`config.mk`:
```
export PLATFORM = ihp-sg13g2
export DESIGN_NAME = xgriscv_fetch_queue
export DESIGN_NICKNAME = d
export VERILOG_FILES = /design/src/rtl/xgriscv_fetch_queue_pkg.sv /design/src/rtl/xgriscv_fq_fifo.sv /design/src/rtl/xgriscv_fetch_queue.sv
export SDC_FILE = /design/constraint.sdc
export NUM_CORES = 1
export LEC_CHECK = 0
export BUFFER_PORTS_ARGS = -buffer_cell sg13g2_buf_1
export CAP_MARGIN = 20
export CORE_MARGIN = 22
export CORE_UTILIZATION = 60
export CTS_CLUSTER_SIZE = 5
export DETAILED_ROUTE_END_ITERATION = 8
export PLACE_DENSITY = 0.83
export SYNTH_ARGS = -nofsm -noshare
export SYNTH_HDL_FRONTEND = slang
export SYNTH_HIERARCHICAL = 1
export SYNTH_SLANG_ARGS = --single-unit
```
`constraint.sdc`:
```
create_clock -name clk -period 2.1 [get_ports clk]
set_input_delay 0.42 -clock clk [delete_from_list [all_inputs] [get_ports clk]]
set_output_delay 0.42 -clock clk [all_outputs]
set_load 0.02 [all_outputs]
```
`src/rtl/xgriscv_fetch_queue_pkg.sv`:
```
// +--------------------------------------------------------------------+
// | xgriscv_fetch_queue_pkg: core-wide fetch front-end defaults         |
// | Rev 1.0                                                             |
// +--------------------------------------------------------------------+
`timescale 1ns/1ps
`default_nettype none

package xgriscv_fetch_queue_pkg;

  localparam int ADDR_SIZE  = 32;
  localparam int INSTR_SIZE = 32;
  localparam int FQ_DEPTH   = 4;
  localparam int PC_STEP    = 4;

endpackage

`default_nettype wire

```
`src/rtl/xgriscv_fq_fifo.sv`:
```
// +--------------------------------------------------------------------+
// | xgriscv_fq_fifo: DEPTH-entry circular buffer, push/pop/flush        |
// | Rev 1.0                                                             |
// +--------------------------------------------------------------------+
`timescale 1ns/1ps
`default_nettype none

module xgriscv_fq_fifo #(
  parameter int WIDTH = 32,
  parameter int DEPTH = 4
) (
  input  logic                     clk,
  input  logic                     reset,
  input  logic                     push,
  input  logic                     pop,
  input  logic                     flush,
  input  logic [WIDTH-1:0]         wdata,
  output logic [WIDTH-1:0]         rdata,
  output logic [$clog2(DEPTH):0]   count
);

  localparam int AW = $clog2(DEPTH);
  localparam int CW = AW + 1;

  logic [WIDTH-1:0] r_mem [DEPTH];
  logic [AW-1:0]    r_rd;
  logic [AW-1:0]    r_wr;
  logic [CW-1:0]    r_count;
  logic             w_pop;

  assign w_pop = pop && (r_count != '0);

  always_ff @(posedge clk) begin
    if (reset || flush) begin
      r_rd    <= '0;
      r_wr    <= '0;
      r_count <= '0;
    end else begin
      if (push)
        r_wr <= r_wr + AW'(1);
      if (w_pop)
        r_rd <= r_rd + AW'(1);
      r_count <= r_count + CW'(push) - CW'(w_pop);
    end
  end

  always_ff @(posedge clk) begin
    if (push && !flush && !reset)
      r_mem[r_wr] <= wdata;
  end

  // Empty reads return zero so consumers see clean idle outputs.
  assign rdata = (r_count == '0) ? '0 : r_mem[r_rd];
  assign count = r_count;

endmodule

`default_nettype wire

```
`src/rtl/xgriscv_fetch_queue.sv`:
```
// +--------------------------------------------------------------------+
// | xgriscv_fetch_queue: decoupled fetch unit with instruction queue    |
// | Optional same-cycle bypass: define XGRISCV_FQ_BYPASS_EN. Rev 1.0    |
// +--------------------------------------------------------------------+
`timescale 1ns/1ps
`default_nettype none

module xgriscv_fetch_queue
  import xgriscv_fetch_queue_pkg::*;
#(
  parameter int                ADDR_W   = ADDR_SIZE,
  parameter int                INSTR_W  = INSTR_SIZE,
  parameter int                DEPTH    = FQ_DEPTH,
  parameter logic [ADDR_W-1:0] RESET_PC = '0
) (
  input  logic               clk,
  input  logic               reset,
  output logic               imem_req,
  output logic [ADDR_W-1:0]  imem_addr,
  input  logic               imem_gnt,
  input  logic               imem_rvalid,
  input  logic [INSTR_W-1:0] imem_rdata,
  output logic               instrD_valid,
  output logic [INSTR_W-1:0] instrD,
  output logic [ADDR_W-1:0]  pcD,
  input  logic               stallD,
  input  logic               redirect,
  input  logic [ADDR_W-1:0]  redirect_pc
);

  localparam int CW = $clog2(DEPTH) + 1;
  localparam int QW = ADDR_W + INSTR_W;

  logic [ADDR_W-1:0] r_fpc;
  logic [CW-1:0]     r_drop;
  logic [CW-1:0]     w_count;
  logic [CW-1:0]     w_outst;
  logic [CW:0]       w_inflight;
  logic [ADDR_W-1:0] w_tag;
  logic [ADDR_W-1:0] w_redirect_aligned;
  logic [QW-1:0]     w_head;
  logic              w_grant;
  logic              w_resp_keep;
  logic              w_q_empty;
  logic              w_q_push;
  logic              w_q_pop;

  assign w_inflight         = {1'b0, w_count} + {1'b0, w_outst};
  assign imem_req           = !reset && !redirect && (w_inflight < (CW+1)'(DEPTH));
  assign imem_addr          = r_fpc;
  assign w_grant            = imem_req && imem_gnt;
  assign w_redirect_aligned = redirect_pc & ~ADDR_W'(3);
  assign w_q_empty          = (w_count == '0);
  assign w_resp_keep        = imem_rvalid && (r_drop == '0) && !redirect && !reset;
  assign w_q_pop            = !w_q_empty && !stallD && !redirect;

`ifdef XGRISCV_FQ_BYPASS_EN
  logic w_bypass;
  assign w_bypass = w_resp_keep && w_q_empty;
  // A bypassed response consumed by decode never occupies a queue slot.
  assign w_q_push = w_resp_keep && !(w_bypass && !stallD);
`else
  assign w_q_push = w_resp_keep;
`endif

  // PC tags of granted requests, retired in order as responses return;
  // its occupancy is exactly the outstanding-request count.
  xgriscv_fq_fifo #(
    .WIDTH (ADDR_W),
    .DEPTH (DEPTH)
  ) u_tag_fifo (
    .clk   (clk),
    .reset (reset),
    .push  (w_grant),
    .pop   (imem_rvalid),
    .flush (1'b0),
    .wdata (r_fpc),
    .rdata (w_tag),
    .count (w_outst)
  );

  xgriscv_fq_fifo #(
    .WIDTH (QW),
    .DEPTH (DEPTH)
  ) u_instr_fifo (
    .clk   (clk),
    .reset (reset),
    .push  (w_q_push),
    .pop   (w_q_pop),
    .flush (redirect),
    .wdata ({w_tag, imem_rdata}),
    .rdata (w_head),
    .count (w_count)
  );

  always_ff @(posedge clk) begin
    if (reset)
      r_fpc <= RESET_PC;
    else if (redirect)
      r_fpc <= w_redirect_aligned;
    else if (w_grant)
      r_fpc <= r_fpc + ADDR_W'(PC_STEP);
  end

  // On redirect every request still outstanding after this cycle is stale.
  always_ff @(posedge clk) begin
    if (reset)
      r_drop <= '0;
    else if (redirect)
      r_drop <= w_outst - CW'(imem_rvalid);
    else if (imem_rvalid && (r_drop != '0))
      r_drop <= r_drop - CW'(1);
  end

  always_comb begin
    instrD_valid   = !w_q_empty;
    {pcD, instrD}  = w_head;
`ifdef XGRISCV_FQ_BYPASS_EN
    if (w_bypass) begin
      instrD_valid = 1'b1;
      pcD          = w_tag;
      instrD       = imem_rdata;
    end
`endif
  end

endmodule

`default_nettype wire

```
-- Yosys cells after proc, flatten, opt, wreduce, memory -nomap -nowiden
Memory sizes are Yosys's and may differ from the RTL's. A register that Yosys moved wholly into a read port is not among the register bits.
Cells that the tools add are included.
W data, S select, Z words.
- multiplexer cells: 14
- order comparisons: 1
- reduce and logical (&&, ||, !) cells: 28
- add/sub/neg operators: 12
- operators with widths (operator ; number):
    $mux W32 ; 3
    $mux W64 ; 1
    $add A32 B3 Y32 const B ; 1
    $logic_and A1 B1 Y1 ; 14
    $logic_not A3 Y1 ; 3
    $reduce_bool A3 Y1 ; 3
    $sub A3 B1 Y3 ; 3
    $add A2 B1 Y2 const B ; 4
    $mux W2 ; 4
    $add A3 B1 Y3 ; 2
    $mux W3 ; 2
    $add A3 B3 Y4 ; 1
    $logic_not A1 Y1 ; 4
    $lt A4 B3 Y1 const B ; 1
    $mux W1 ; 4
    $reduce_bool A2 Y1 ; 2
    $sub A3 B1 Y3 const B ; 1
    $reduce_or A2 Y1 ; 1
    $logic_or A1 B1 Y1 ; 1
- input bits: 70
- output and inout bits: 98
- memory bits (writable): 384
- register bits after elaboration: 49
- memories: 2
- logic and storage cells: 66
- memories (memory ; words ; width ; read ports ; clocked after Yosys merged registers in ; wr ports ; RTL line ; text):
    u_instr_fifo.r_mem ; 4 ; 64 ; 1 ; 1 ; 1 ; xgriscv_fq_fifo.sv:25 ; logic [WIDTH-1:0] r_mem [DEPTH];
    u_tag_fifo.r_mem ; 4 ; 32 ; 1 ; 1 ; 1 ; xgriscv_fq_fifo.sv:25 ;

-- Longest topological paths before layout
Gate-level depths: netlist of the first run.
- depth after elaboration: 8
- depth in mapped cells: 12
- depth with buffers taken out: 8

-- Cells and area by module
The synthesis of the first run kept the hierarchy.
- by module, submodules not included (module ; seq. area each (um2) ; area an instance (um2) ; times used ; cells each):
    xgriscv_fq_fifo (u_instr_fifo) ; 12982.0 ; 21965.1 ; 1 ; 744
    xgriscv_fq_fifo (u_tag_fifo) ; 6711.5 ; 11396.2 ; 1 ; 401
    xgriscv_fetch_queue ; 1616.6 ; 3875.1 ; 1 ; 274

-- Worst setup path before layout of the first run
OpenSTA, ideal clock, no wires.
- path kind: input-to-reg
- start point: input reset
- end point: memory u_tag_fifo.r_mem[6][2] (netlist: u_tag_fifo/r_mem[3][2])
- path buffers: 5
- data required time: 1982 ps
- cell stages on the path: 10
- slack: 245 ps
- library setup time: 118 ps
- arrival: 1737 ps
- cell sequence: buf_4 > nor4_2 > nand2_2 > inv_2 > buf_2 > buf_4 > nand4_1 > buf_2 > buf_2 > mux2_1
- longest elaborated chain between the ends: 7
- ends and longest elaborated chain (item ; RTL line ; text):
    from (decl) ; xgriscv_fetch_queue.sv:17 ; input logic reset,
    $logic_not A1 Y1 ; xgriscv_fetch_queue.sv:49 ; assign imem_req = !reset && !redirect && (w_inflight < (CW+1)'(DEPTH));
    $logic_and A1 B1 Y1 (2 in a row) ; xgriscv_fetch_queue.sv:49 ;
    $logic_and A1 B1 Y1 ; xgriscv_fetch_queue.sv:51 ; assign w_grant = imem_req && imem_gnt;
    named net w_grant ; xgriscv_fetch_queue.sv:42 ; logic w_grant;
    $logic_and A1 B1 Y1 ; xgriscv_fq_fifo.sv:48 ; if (push && !flush && !reset)
    $mux W1 ; xgriscv_fq_fifo.sv:48 ;
    $mux W1 (implied by the code) ; xgriscv_fq_fifo.sv:49 ; r_mem[r_wr] <= wdata;
    to (decl) ; xgriscv_fq_fifo.sv:25 ;
The timed path passes the listed nets, and every way through them passes these cells.

==> results of run 1 <==
-- per-stage QoR --
stage	worst slack, ns	instance area [µm²]	instances	hold slack, ns
2_1_floorplan	0.245	40500	1862	0.299
3_3_place_gp	0.106	41900	2109	0.308
3_5_place_dp	0.0588	41900	2109	0.309
4_1_cts	0.0407	47000	2222	0.160
5_1_grt	0.0190	47000	2223	0.159
6_report	0.110	47000	2223	0.194
-- worst reg2reg max path: cells and delay by family (launching register included) --
kind | cells | stage delay, ns
flops | 1 | 0.25
simple gates | 3 | 0.56
compound gates | 3 | 0.48
buf+inv | 3 | 0.43
-- how the worst max path moves through the flow --
stage | start | end | cells past startpoint
floorplan | reset | u_tag_fifo/r_mem[3][2] | 10
CTS | register | instrD[6] | 5
detailed placement | reset | imem_addr[27] | 9
finish | register | instrD[9] | 6
global route | register | instrD[9] | 6
global placement | reset | imem_addr[25] | 9
-- registers in the layout (all words and copies together), names as in the netlist, named ones only --
name                count
u_tag_fifo/r_rd         2
u_instr_fifo/r_wr       2
u_tag_fifo/r_mem      128
u_tag_fifo/count        3
u_instr_fifo/count      3
u_instr_fifo/r_rd       2
r_drop                  3
imem_addr              30
u_instr_fifo/r_mem    256
u_tag_fifo/r_wr         2
-- cells in the mapped netlist (11+ instances only) --
master    count
a21oi_1      43
a22oi_1      12
buf_1        30
buf_2        26
buf_4        27
dfrbpq_1    435
inv_1        13
mux2_1      385
mux4_1       96
nand2_1      21
nand3_1      16
nand4_1      14
nor2_1       58
nor2b_1     107
nor3_1       13
o21ai_1      17
xnor2_1      11
-- cell families (layout without fill, tap and decap cells) --
logic type	after synthesis	count (layout)	share of synthesized area, %
buf+inv	115	476	4.15
mux	485	485	28.8
other cells	4	447	0.0780
compound gates	82	82	2.19
flops	435	435	57.2
simple gates	279	279	6.82
xor+xnor	19	19	0.741
-- placed cells by master (no fill, tap or decap), types with 12 or more instances in the layout --
master	netlist	layout
a21oi_1	43	43
a22oi_1	12	12
buf_1	30	284
buf_16	9	112
buf_2	26	34
buf_4	27	22
dfrbpq_1	435	433
inv_1	13	13
mux2_1	385	385
mux4_1	96	96
nand2_1	21	21
nand3_1	16	16
nand4_1	14	14
nor2_1	58	58
nor2b_1	107	107
nor3_1	13	13
o21ai_1	17	17
tiehi	3	435
tielo	1	12
-- final cells by class --
type / instances / area (µm²)
Fill cell: 2109 / 14100
Inverter: 14 / 78.0
Clock buffer: 113 / 5100
Tie cell: 447 / 3240
Timing Repair Buffer: 349 / 2900
Sequential cell: 435 / 21300
Multi-Input combinational cell: 865 / 14400
-- power by group through the flow --
stage | Clock, µW | Sequential (µW) | Combinational (µW)
after floorplan | 0 | 11800 | 630
after global placement | 0 | 11800 | 817
after detailed placement | 0 | 11800 | 838
after CTS | 10800 | 11800 | 852
after global routing | 11100 | 11800 | 944
final | 10800 | 11800 | 874
-- per-layer routing --
metal | share of wire [%] | vias up | global-route usage (%)
Metal5 | 0 | - | 0
Metal4 | 1.5 | 0 | 0.0554
Metal3 | 42 | 185 | 15.4
Metal2 | 57 | 6102 | 26.9
Metal1 | - | 6793 | -
-- what timing repair did --
| item | CTS | global route |
|---|---|---|
| gates resized for setup | 3 | 1 |
| setup endpoints to repair | 16 | 36 |
| pin swaps | 0 | 1 |
| setup buffers | 0 | 1 |
==> results.cfg, run 1 <==
[sta]
worst_pin_slew_ns = 0.455
max_slew_margin_pct = 81.8
rsz0062_at_grt = no
period_minus_slack_ns = 1.99
fmax_mhz = 503
finalClockSkew_ns = 0.0111
setup_tns_ns = 0
hold_viol_final = 0
drv_fanout = 1
post-route-period-util_pct = 94.8
maxSlewViolCount = 0
setup_viol = 0

[route]
wl_metal3_um = 28200
antenna_left = 0
routedWlPerCell_um = 30.6
wl_metal2_um = 38700
drt_iter0_markers = 576
wirelength_um = 68000
route.detailed.drc = 0
wl_metal4_um = 1050
vias = 13100
firstDrtPassIters = 4
viasPerCell = 5.88

[critical_path]
path_class = reg -> out
path_cells = buf_4 > buf_8 > buf_2 > mux4_1 > nor2b_1 > buf_1
cp_slowest_cell = mux4_1
reg2reg_from = u_instr_fifo/count[0]
crit_buf_inv = 4
r2r-end = imem_addr[27]
crit_path_start_kind = register
worst_path_largest_cell_delay_ns = 0.29
crit_required_ns = 1.68
crit_arrival_ns = 1.57
cp_max_fo = 8
critPathCaptureType = output pin
path_delay_family = buffers and inverters
ff2ff_path_depth = 9
reg2reg_slack_ns = 0.24

[clock_tree]
clk_pin_slew_ns = 0.02
insertion_delay_ns = 0.41
clock_sinks = 435
cts_root_buf = buf_8
cts_tree = done
htree_levels = 4
cts_buffers = 104
hold_buffers = 0
cts_buffer_depth = 3

[outcome]
status = finished, violations left
failed_checks = max-fanout violations

[pwr]
ir_drop_mv = 6.98
power.internal_uw = 19900
p_leak_uw = 1.29
p_switching_uw = 3520
swShare_pct = 15.1
power_density_nw_per_um2 = 498
clkPwrFrac_pct = 46.0
comb_power_share_pct = 3.7
seqPwrFrac_pct = 50.3
total_power_uw = 23400

[hold_path]
hold_end = imem_addr[20]
holdCritStartpoint = redirect_pc[20]
whs_path_depth = 3
holdCritPathClass = in -> reg

[cells_and_area]
layout-drive-gt1-share_pct = 8.64
diodes = 0
nNetsFinal = 2286
area_growth_pct = 26.2
final_util_pct = 76.9

[grt]
grt-ovfl-total = 0
grt_pass1_wl_um = 104000
antenna_found_initial = 0
grt_pass1_vias = 14200
gr-usage-all-layers_pct = 10.3
grt_max_degree = 17

[yosys]
syn-instance-count = 1419
seq_area_frac_synth_pct = 57.2
ys_top_cells_by_area = dfrbpq_1 (57%), mux2_1 (19%), mux4_1 (9.8%), nor2b_1 (2.6%), nor2_1 (1.1%)
synthFlopType = dfrbpq_1
yosysWarnings = 5
synth_top_area_cell = dfrbpq_1
syn_area_um2 = 37200
yosysUniqueCellTypes = 38
synth_top_area_share_pct = 57.2
avgSynthCellArea_um2 = 26.2
synth_seq_cells = 435

[floorplan]
die_area_um2 = 85900
initial_core_util_pct = 61.0
core_area_um2 = 61100
dieWidth_um = 293
die_h_um = 293
tap_cells = 0
rows = 65
num_io_pins = 168

[placed_design]
dp_hpwl_um = 49600
globalplace.congestion = 0.548
io_buffers = 163

[run]
maxCapViolations = 0
Power figures use the tool's default switching activity.
==> run 2: changes to the inputs <==
- CORE_ASPECT_RATIO: not set -> 0.8
==> results.cfg, run 2 (synthesis results as in run 1) <==
[critical_path]
crit_path_frequent_cell = buf_4
cp_max_fo = 8
crit_path_start_kind = register
r2r-end = u_tag_fifo/r_mem[1][7]
reg2reg_slack_ns = 0.31
ff2ff_path_depth = 10
critPathCaptureType = output pin
path_class = reg -> out
crit_required_ns = 1.68
cp_slowest_cell = dfrbpq_2
reg2reg_from = u_instr_fifo/count[0]
worst_path_largest_cell_delay_ns = 0.27
crit_arrival_ns = 1.50
path_cells = buf_4 > buf_8 > buf_4 > mux4_1 > nor2b_1 > buf_1

[clock_tree]
cts_tree = done
insertion_delay_ns = 0.32
cts_setup_buffers = 0
clk_pin_slew_ns = 0.02
htree_levels = 4
cts_buffers = 104
clock_sinks = 435
hold_buffers = 0
cts_resized = 1
cts_root_buf = buf_16
cts_buffer_depth = 3

[placed_design]
place_area_um2 = 41900
globalplace.congestion = 0.524
dp_hpwl_um = 50000
io_buffers = 163

[sta]
post-route-period-util_pct = 91.3
hold_viol_final = 0
worst_pin_slew_ns = 0.706
finalClockSkew_ns = 0.00609
setup_tns_ns = 0
period_minus_slack_ns = 1.92
maxSlewViolCount = 0
drv_fanout = 1
fmax_mhz = 521
max_slew_margin_pct = 71.8
rsz0062_at_grt = no
setup_viol = 0

[run]
maxCapViolations = 0

[hold_path]
holdCritPathClass = in -> reg
whs_path_depth = 3
holdCritStartpoint = redirect_pc[17]
hold_end = imem_addr[17]

[pwr]
power_density_nw_per_um2 = 498
ir_drop_mv = 7.46
clkPwrFrac_pct = 46.0
comb_power_share_pct = 3.8
seqPwrFrac_pct = 50.2
power.internal_uw = 19900
swShare_pct = 15.0
p_leak_uw = 1.29
p_switching_uw = 3520

[route]
wl_metal2_um = 38700
wl_metal4_um = 1190
wl_metal3_um = 29800
vias = 13100
antenna_left = 0
firstDrtPassIters = 6
wirelength_um = 69700
routedWlPerCell_um = 31.5
drt_iter0_markers = 652
viasPerCell = 5.94
route.detailed.drc = 0

[cells_and_area]
largest_register_ff_count = 256
regMostFlops = u_instr_fifo/r_mem
diodes = 0
most-common-layout-cells = tiehi (435), dfrbpq_1 (434), mux2_1 (385)
final_area_um2 = 47000
seq_area_um2 = 21300
area_growth_pct = 26.3
fillCellCount = 2108
final_common_cell = tiehi
multi_input_area_um2 = 14400
nNetsFinal = 2275
layout-drive-gt1-share_pct = 8.63

[grt]
antenna_found_initial = 0
grt_max_degree = 17
grt_pass1_wl_um = 107000
grt-ovfl-total = 0
grt_pass1_vias = 14300
gr-usage-all-layers_pct = 10.6

[floorplan]
die_h_um = 267
die_area_um2 = 86100
num_io_pins = 168
tap_cells = 0
dieWidth_um = 323
rows = 58
core_area_um2 = 61000
initial_core_util_pct = 61.0

[outcome]
status = finished, violations left
failed_checks = max-fanout violations
[run 2: power groups by stage]
stage                     clock network, µW  registers [µW]  logic, µW
after floorplan                           0           11800        630
after global placement                    0           11800        823
after detailed placement                  0           11800        843
after CTS                             10800           11800        860
after global routing                  11100           11800        954
final                                 10800           11800        879
[run 2: per-layer routing]
layer   vias to the layer above  track usage (%)  share of wire, %
Metal1                     6783                -                 -
Metal2                     6123             26.9                56
Metal3                      230             16.5                43
Metal4                        0           0.0986               1.7
Metal5                        -                0                 0
[run 2: cell type report]
class / instances / share of cell area, %
multi-input cells: 865 / 30.5
clock buffers: 113 / 10.9
flip-flops and latches: 435 / 45.3
tie cells: 447 / 6.90
repair buffers: 338 / 6.19
inverters: 14 / 0.166
[run 2: worst max-delay path, delay by kind of cell (launching register included)]
| family | cells | cell delay (ns) |
|---|---|---|
| buffers and inverters | 4 | 0.60 |
| DFF | 1 | 0.27 |
| muxes | 1 | 0.23 |
| and+or+nand+nor | 1 | 0.08 |
[run 2: through the flow]
step | cells | hold WS (ns) | worst slack, ns | power [µW] | util (%)
final | 2212 | 0.274 | 0.182 | 23400 | 77.0
after global placement | 2099 | 0.308 | 0.123 | 12600 | 68.6
after global routing | 2212 | 0.228 | 0.00426 | 23900 | 77.0
after floorplan | 1862 | 0.299 | 0.245 | 12400 | -
after CTS | 2212 | 0.234 | 0.106 | 23400 | 77.0
after detailed placement | 2099 | 0.309 | 0.0923 | 12700 | 68.6
[run 2: how the worst max path moves through the flow]
stage / start / to / slack (ns) / cells after the start
6_report: register / instrD[17] / 0.18 / 6
5_1_grt: u_instr_fifo/count[1] / pcD[21] / 0.004 / 6
4_1_cts: u_instr_fifo/count[1] / pcD[21] / 0.11 / 6
3_5_place_dp: imem_rvalid / u_instr_fifo/r_mem[1][24] / 0.09 / 11
3_3_place_gp: imem_rvalid / u_instr_fifo/r_mem[1][46] / 0.12 / 11
2_1_floorplan: reset / u_tag_fifo/r_mem[3][2] / 0.24 / 10
==> run 3: changes to the inputs <==
- CORE_UTILIZATION: 60 -> 59
- PLACE_DENSITY: 0.83 -> 0.82
- SYNTH_HIERARCHICAL: 1 -> not set
==> results.cfg, run 3 <==
[grt]
antenna_found_initial = 0
grt_pass1_wl_um = 102000
grt_pass1_vias = 13900
grt-ovfl-total = 0
grt_max_degree = 17
gr-usage-all-layers_pct = 10.0

[sta]
rsz0062_at_grt = no
max_slew_margin_pct = 72.3
post-route-period-util_pct = 91.8
period_minus_slack_ns = 1.93
worst_pin_slew_ns = 0.694
maxSlewViolCount = 0
finalClockSkew_ns = 0.0125
setup_viol = 0
hold_viol_final = 0
drv_fanout = 1
setup_tns_ns = 0
fmax_mhz = 519
setup_ws_ns = 0.172

[critical_path]
cp_max_fo = 8
cp_slowest_cell = mux4_1
crit_path_start_kind = register
worst_path_largest_cell_delay_ns = 0.31
crit_path_frequent_cell = buf_1
crit_required_ns = 1.68
path_delay_family = buffers and inverters
crit_buf_inv = 4
critPathCaptureType = output pin
crit_arrival_ns = 1.51
path_cells = buf_8 > buf_1 > buf_1 > mux4_1 > nor2b_1 > buf_1
path_class = reg -> out

[pwr]
ir_drop_mv = 7.70
power.internal_uw = 20100
total_power_uw = 23900
p_leak_uw = 1.36
swShare_pct = 15.8
power_density_nw_per_um2 = 526
clkPwrFrac_pct = 45.1
p_switching_uw = 3760
comb_power_share_pct = 5.9
seqPwrFrac_pct = 49.1

[clock_tree]
hold_buffers = 0
cts_buffer_depth = 3
clock_sinks = 419
insertion_delay_ns = 0.32
clk_pin_slew_ns = 0.02
cts_tree = done
cts_root_buf = buf_16
cts_buffers = 101
htree_levels = 4

[placed_design]
globalplace.congestion = 0.532
dp.cells = 2015
dp_slack_ns = 0.0748
dp_hpwl_um = 48400
io_buffers = 161

[cells_and_area]
most-common-layout-cells = dfrbpq_1 (419), tiehi (419), mux2_1 (373)
diodes = 0
nNetsFinal = 2190
final_util_pct = 74.3
layout-drive-gt1-share_pct = 8.54
regMostFlops = u_instr_fifo.r_mem
largest_register_ff_count = 248
area_growth_pct = 23.7
instances_no_fill = 2131

[floorplan]
initial_core_util_pct = 60.1
rows = 58
die_area_um2 = 86200
die_h_um = 267
core_area_um2 = 61000
dieWidth_um = 323
num_io_pins = 168
tap_cells = 0

[route]
drt_iter0_markers = 630
antenna_left = 0
wirelength_um = 66700
viasPerCell = 5.91
wl_metal4_um = 1540
wl_metal3_um = 29400
vias = 12600
wl_metal2_um = 35700
routedWlPerCell_um = 31.3
route.detailed.drc = 0
firstDrtPassIters = 5

[yosys]
synth_seq_cells = 419
yosysWarnings = 1
syn_area_um2 = 36700
syn-instance-count = 1422
yosysMostFrequentCell = dfrbpq_1
synthSimpleGateAreaFrac_pct = 6.66
synth_top_area_cell = dfrbpq_1
avgSynthCellArea_um2 = 25.8
synth_common_cells = dfrbpq_1 (419), mux2_1 (373), nor2b_1 (99)
ys_top_cells_by_area = dfrbpq_1 (56%), mux2_1 (18%), mux4_1 (9.6%), nor2b_1 (2.4%), buf_8 (1.9%)
synthFlopType = dfrbpq_1
yosysUniqueCellTypes = 36
synth_compound_area_share_pct = 2.29
synth_comb_area_leader = multiplexers
synth_xor_xnor_area_share_pct = 0.752
seq_area_frac_synth_pct = 56.0
synth_top_area_share_pct = 56.0
synth.area.mux_share_pct = 28.0

[outcome]
status = finished, violations left
failed_checks = max-fanout violations

[hold_path]
holdCritPathClass = in -> reg

[run]
maxCapViolations = 0
==> run 3: cell count changes after synthesis, moves of 6 or more <==
cell and delta:
a21oi_1 -8, and3_1 +11, buf_1 +43, buf_4 -7, buf_8 +21, dfrbpq_1 -16
mux2_1 -12, nand3_1 +8, nand3b_1 +6, nor2_1 -24, nor2b_1 -8, o21ai_1 +6
==> run 3: kinds of logic after synthesis <==
kind of cell / after synthesis
other: 2
buffers and inverters: 175
xor gates and xnor gates: 19
muxes: 465
AOI/OAI and AO/OA: 84
and+or+nand+nor: 258
DFF: 419
==> run 3: layout make-up <==
type,count,area (µm²)
flip-flops and latches,419,20500
fillers,2282,15700
multi-input cells,826,13800
clock buffers,113,5130
tie cells,423,3070
repair buffers,331,2720
inverters,18,98.0
clock inverters,1,5.44
==> run 3: metrics by stage <==
| step | hold slack, ns | cell area, µm² |
|---|---|---|
| 2_1_floorplan | 0.298 | 39700 |
| 3_3_place_gp | 0.308 | 40200 |
| 3_5_place_dp | 0.309 | 40200 |
| 4_1_cts | 0.226 | 45400 |
| 5_1_grt | 0.237 | 45400 |
| 6_report | 0.279 | 45400 |
==> run 3: final timing paths <==
path | startpoint | to | cells after the start | slack, ns
worst max register to register | imem_addr[2] | imem_addr[31] | 6 | 0.23
worst min-delay path | redirect_pc[16] | imem_addr[16] | 3 | 0.28
worst max-delay path | register | instrD[13] | 6 | 0.17
worst min register to register | u_tag_fifo.r_mem[2][13] | u_tag_fifo.r_mem[2][13] | 1 | 0.31
==> run 3: power groups by stage <==
stage               combinational, µW  sequential (µW)  clock, µW
detailed placement               1360            11800          0
floorplan                        1150            11700          0
finish                           1400            11700      10800
CTS                              1390            11700      10800
global route                     1510            11800      11100
global placement                 1330            11800          0
==> run 3: worst register-to-register path, delay by kind of cell, from the launching register on <==
family / cells / stage delay [ns]
compound gates: 1 / 0.11
flops: 1 / 0.29
buf+inv: 1 / 0.19
simple gates: 4 / 1.11
==> run 3: metal layers <==
| layer | vias up | share of wire, % | GRT usage (%) |
|---|---|---|---|
| Metal3 | 245 | 44 | 16.2 |
| Metal1 | 6520 | - | - |
| Metal2 | 5820 | 54 | 24.5 |
| Metal4 | 0 | 2.3 | 0.221 |
| Metal5 | - | 0 | 0 |
==> run 3: repair_timing <==
action	4_1_cts	5_1_grt
endpoints found under the setup margin	0	1
gates resized for setup	0	0
setup buffers	0	2
hold endpoints to repair	0	0
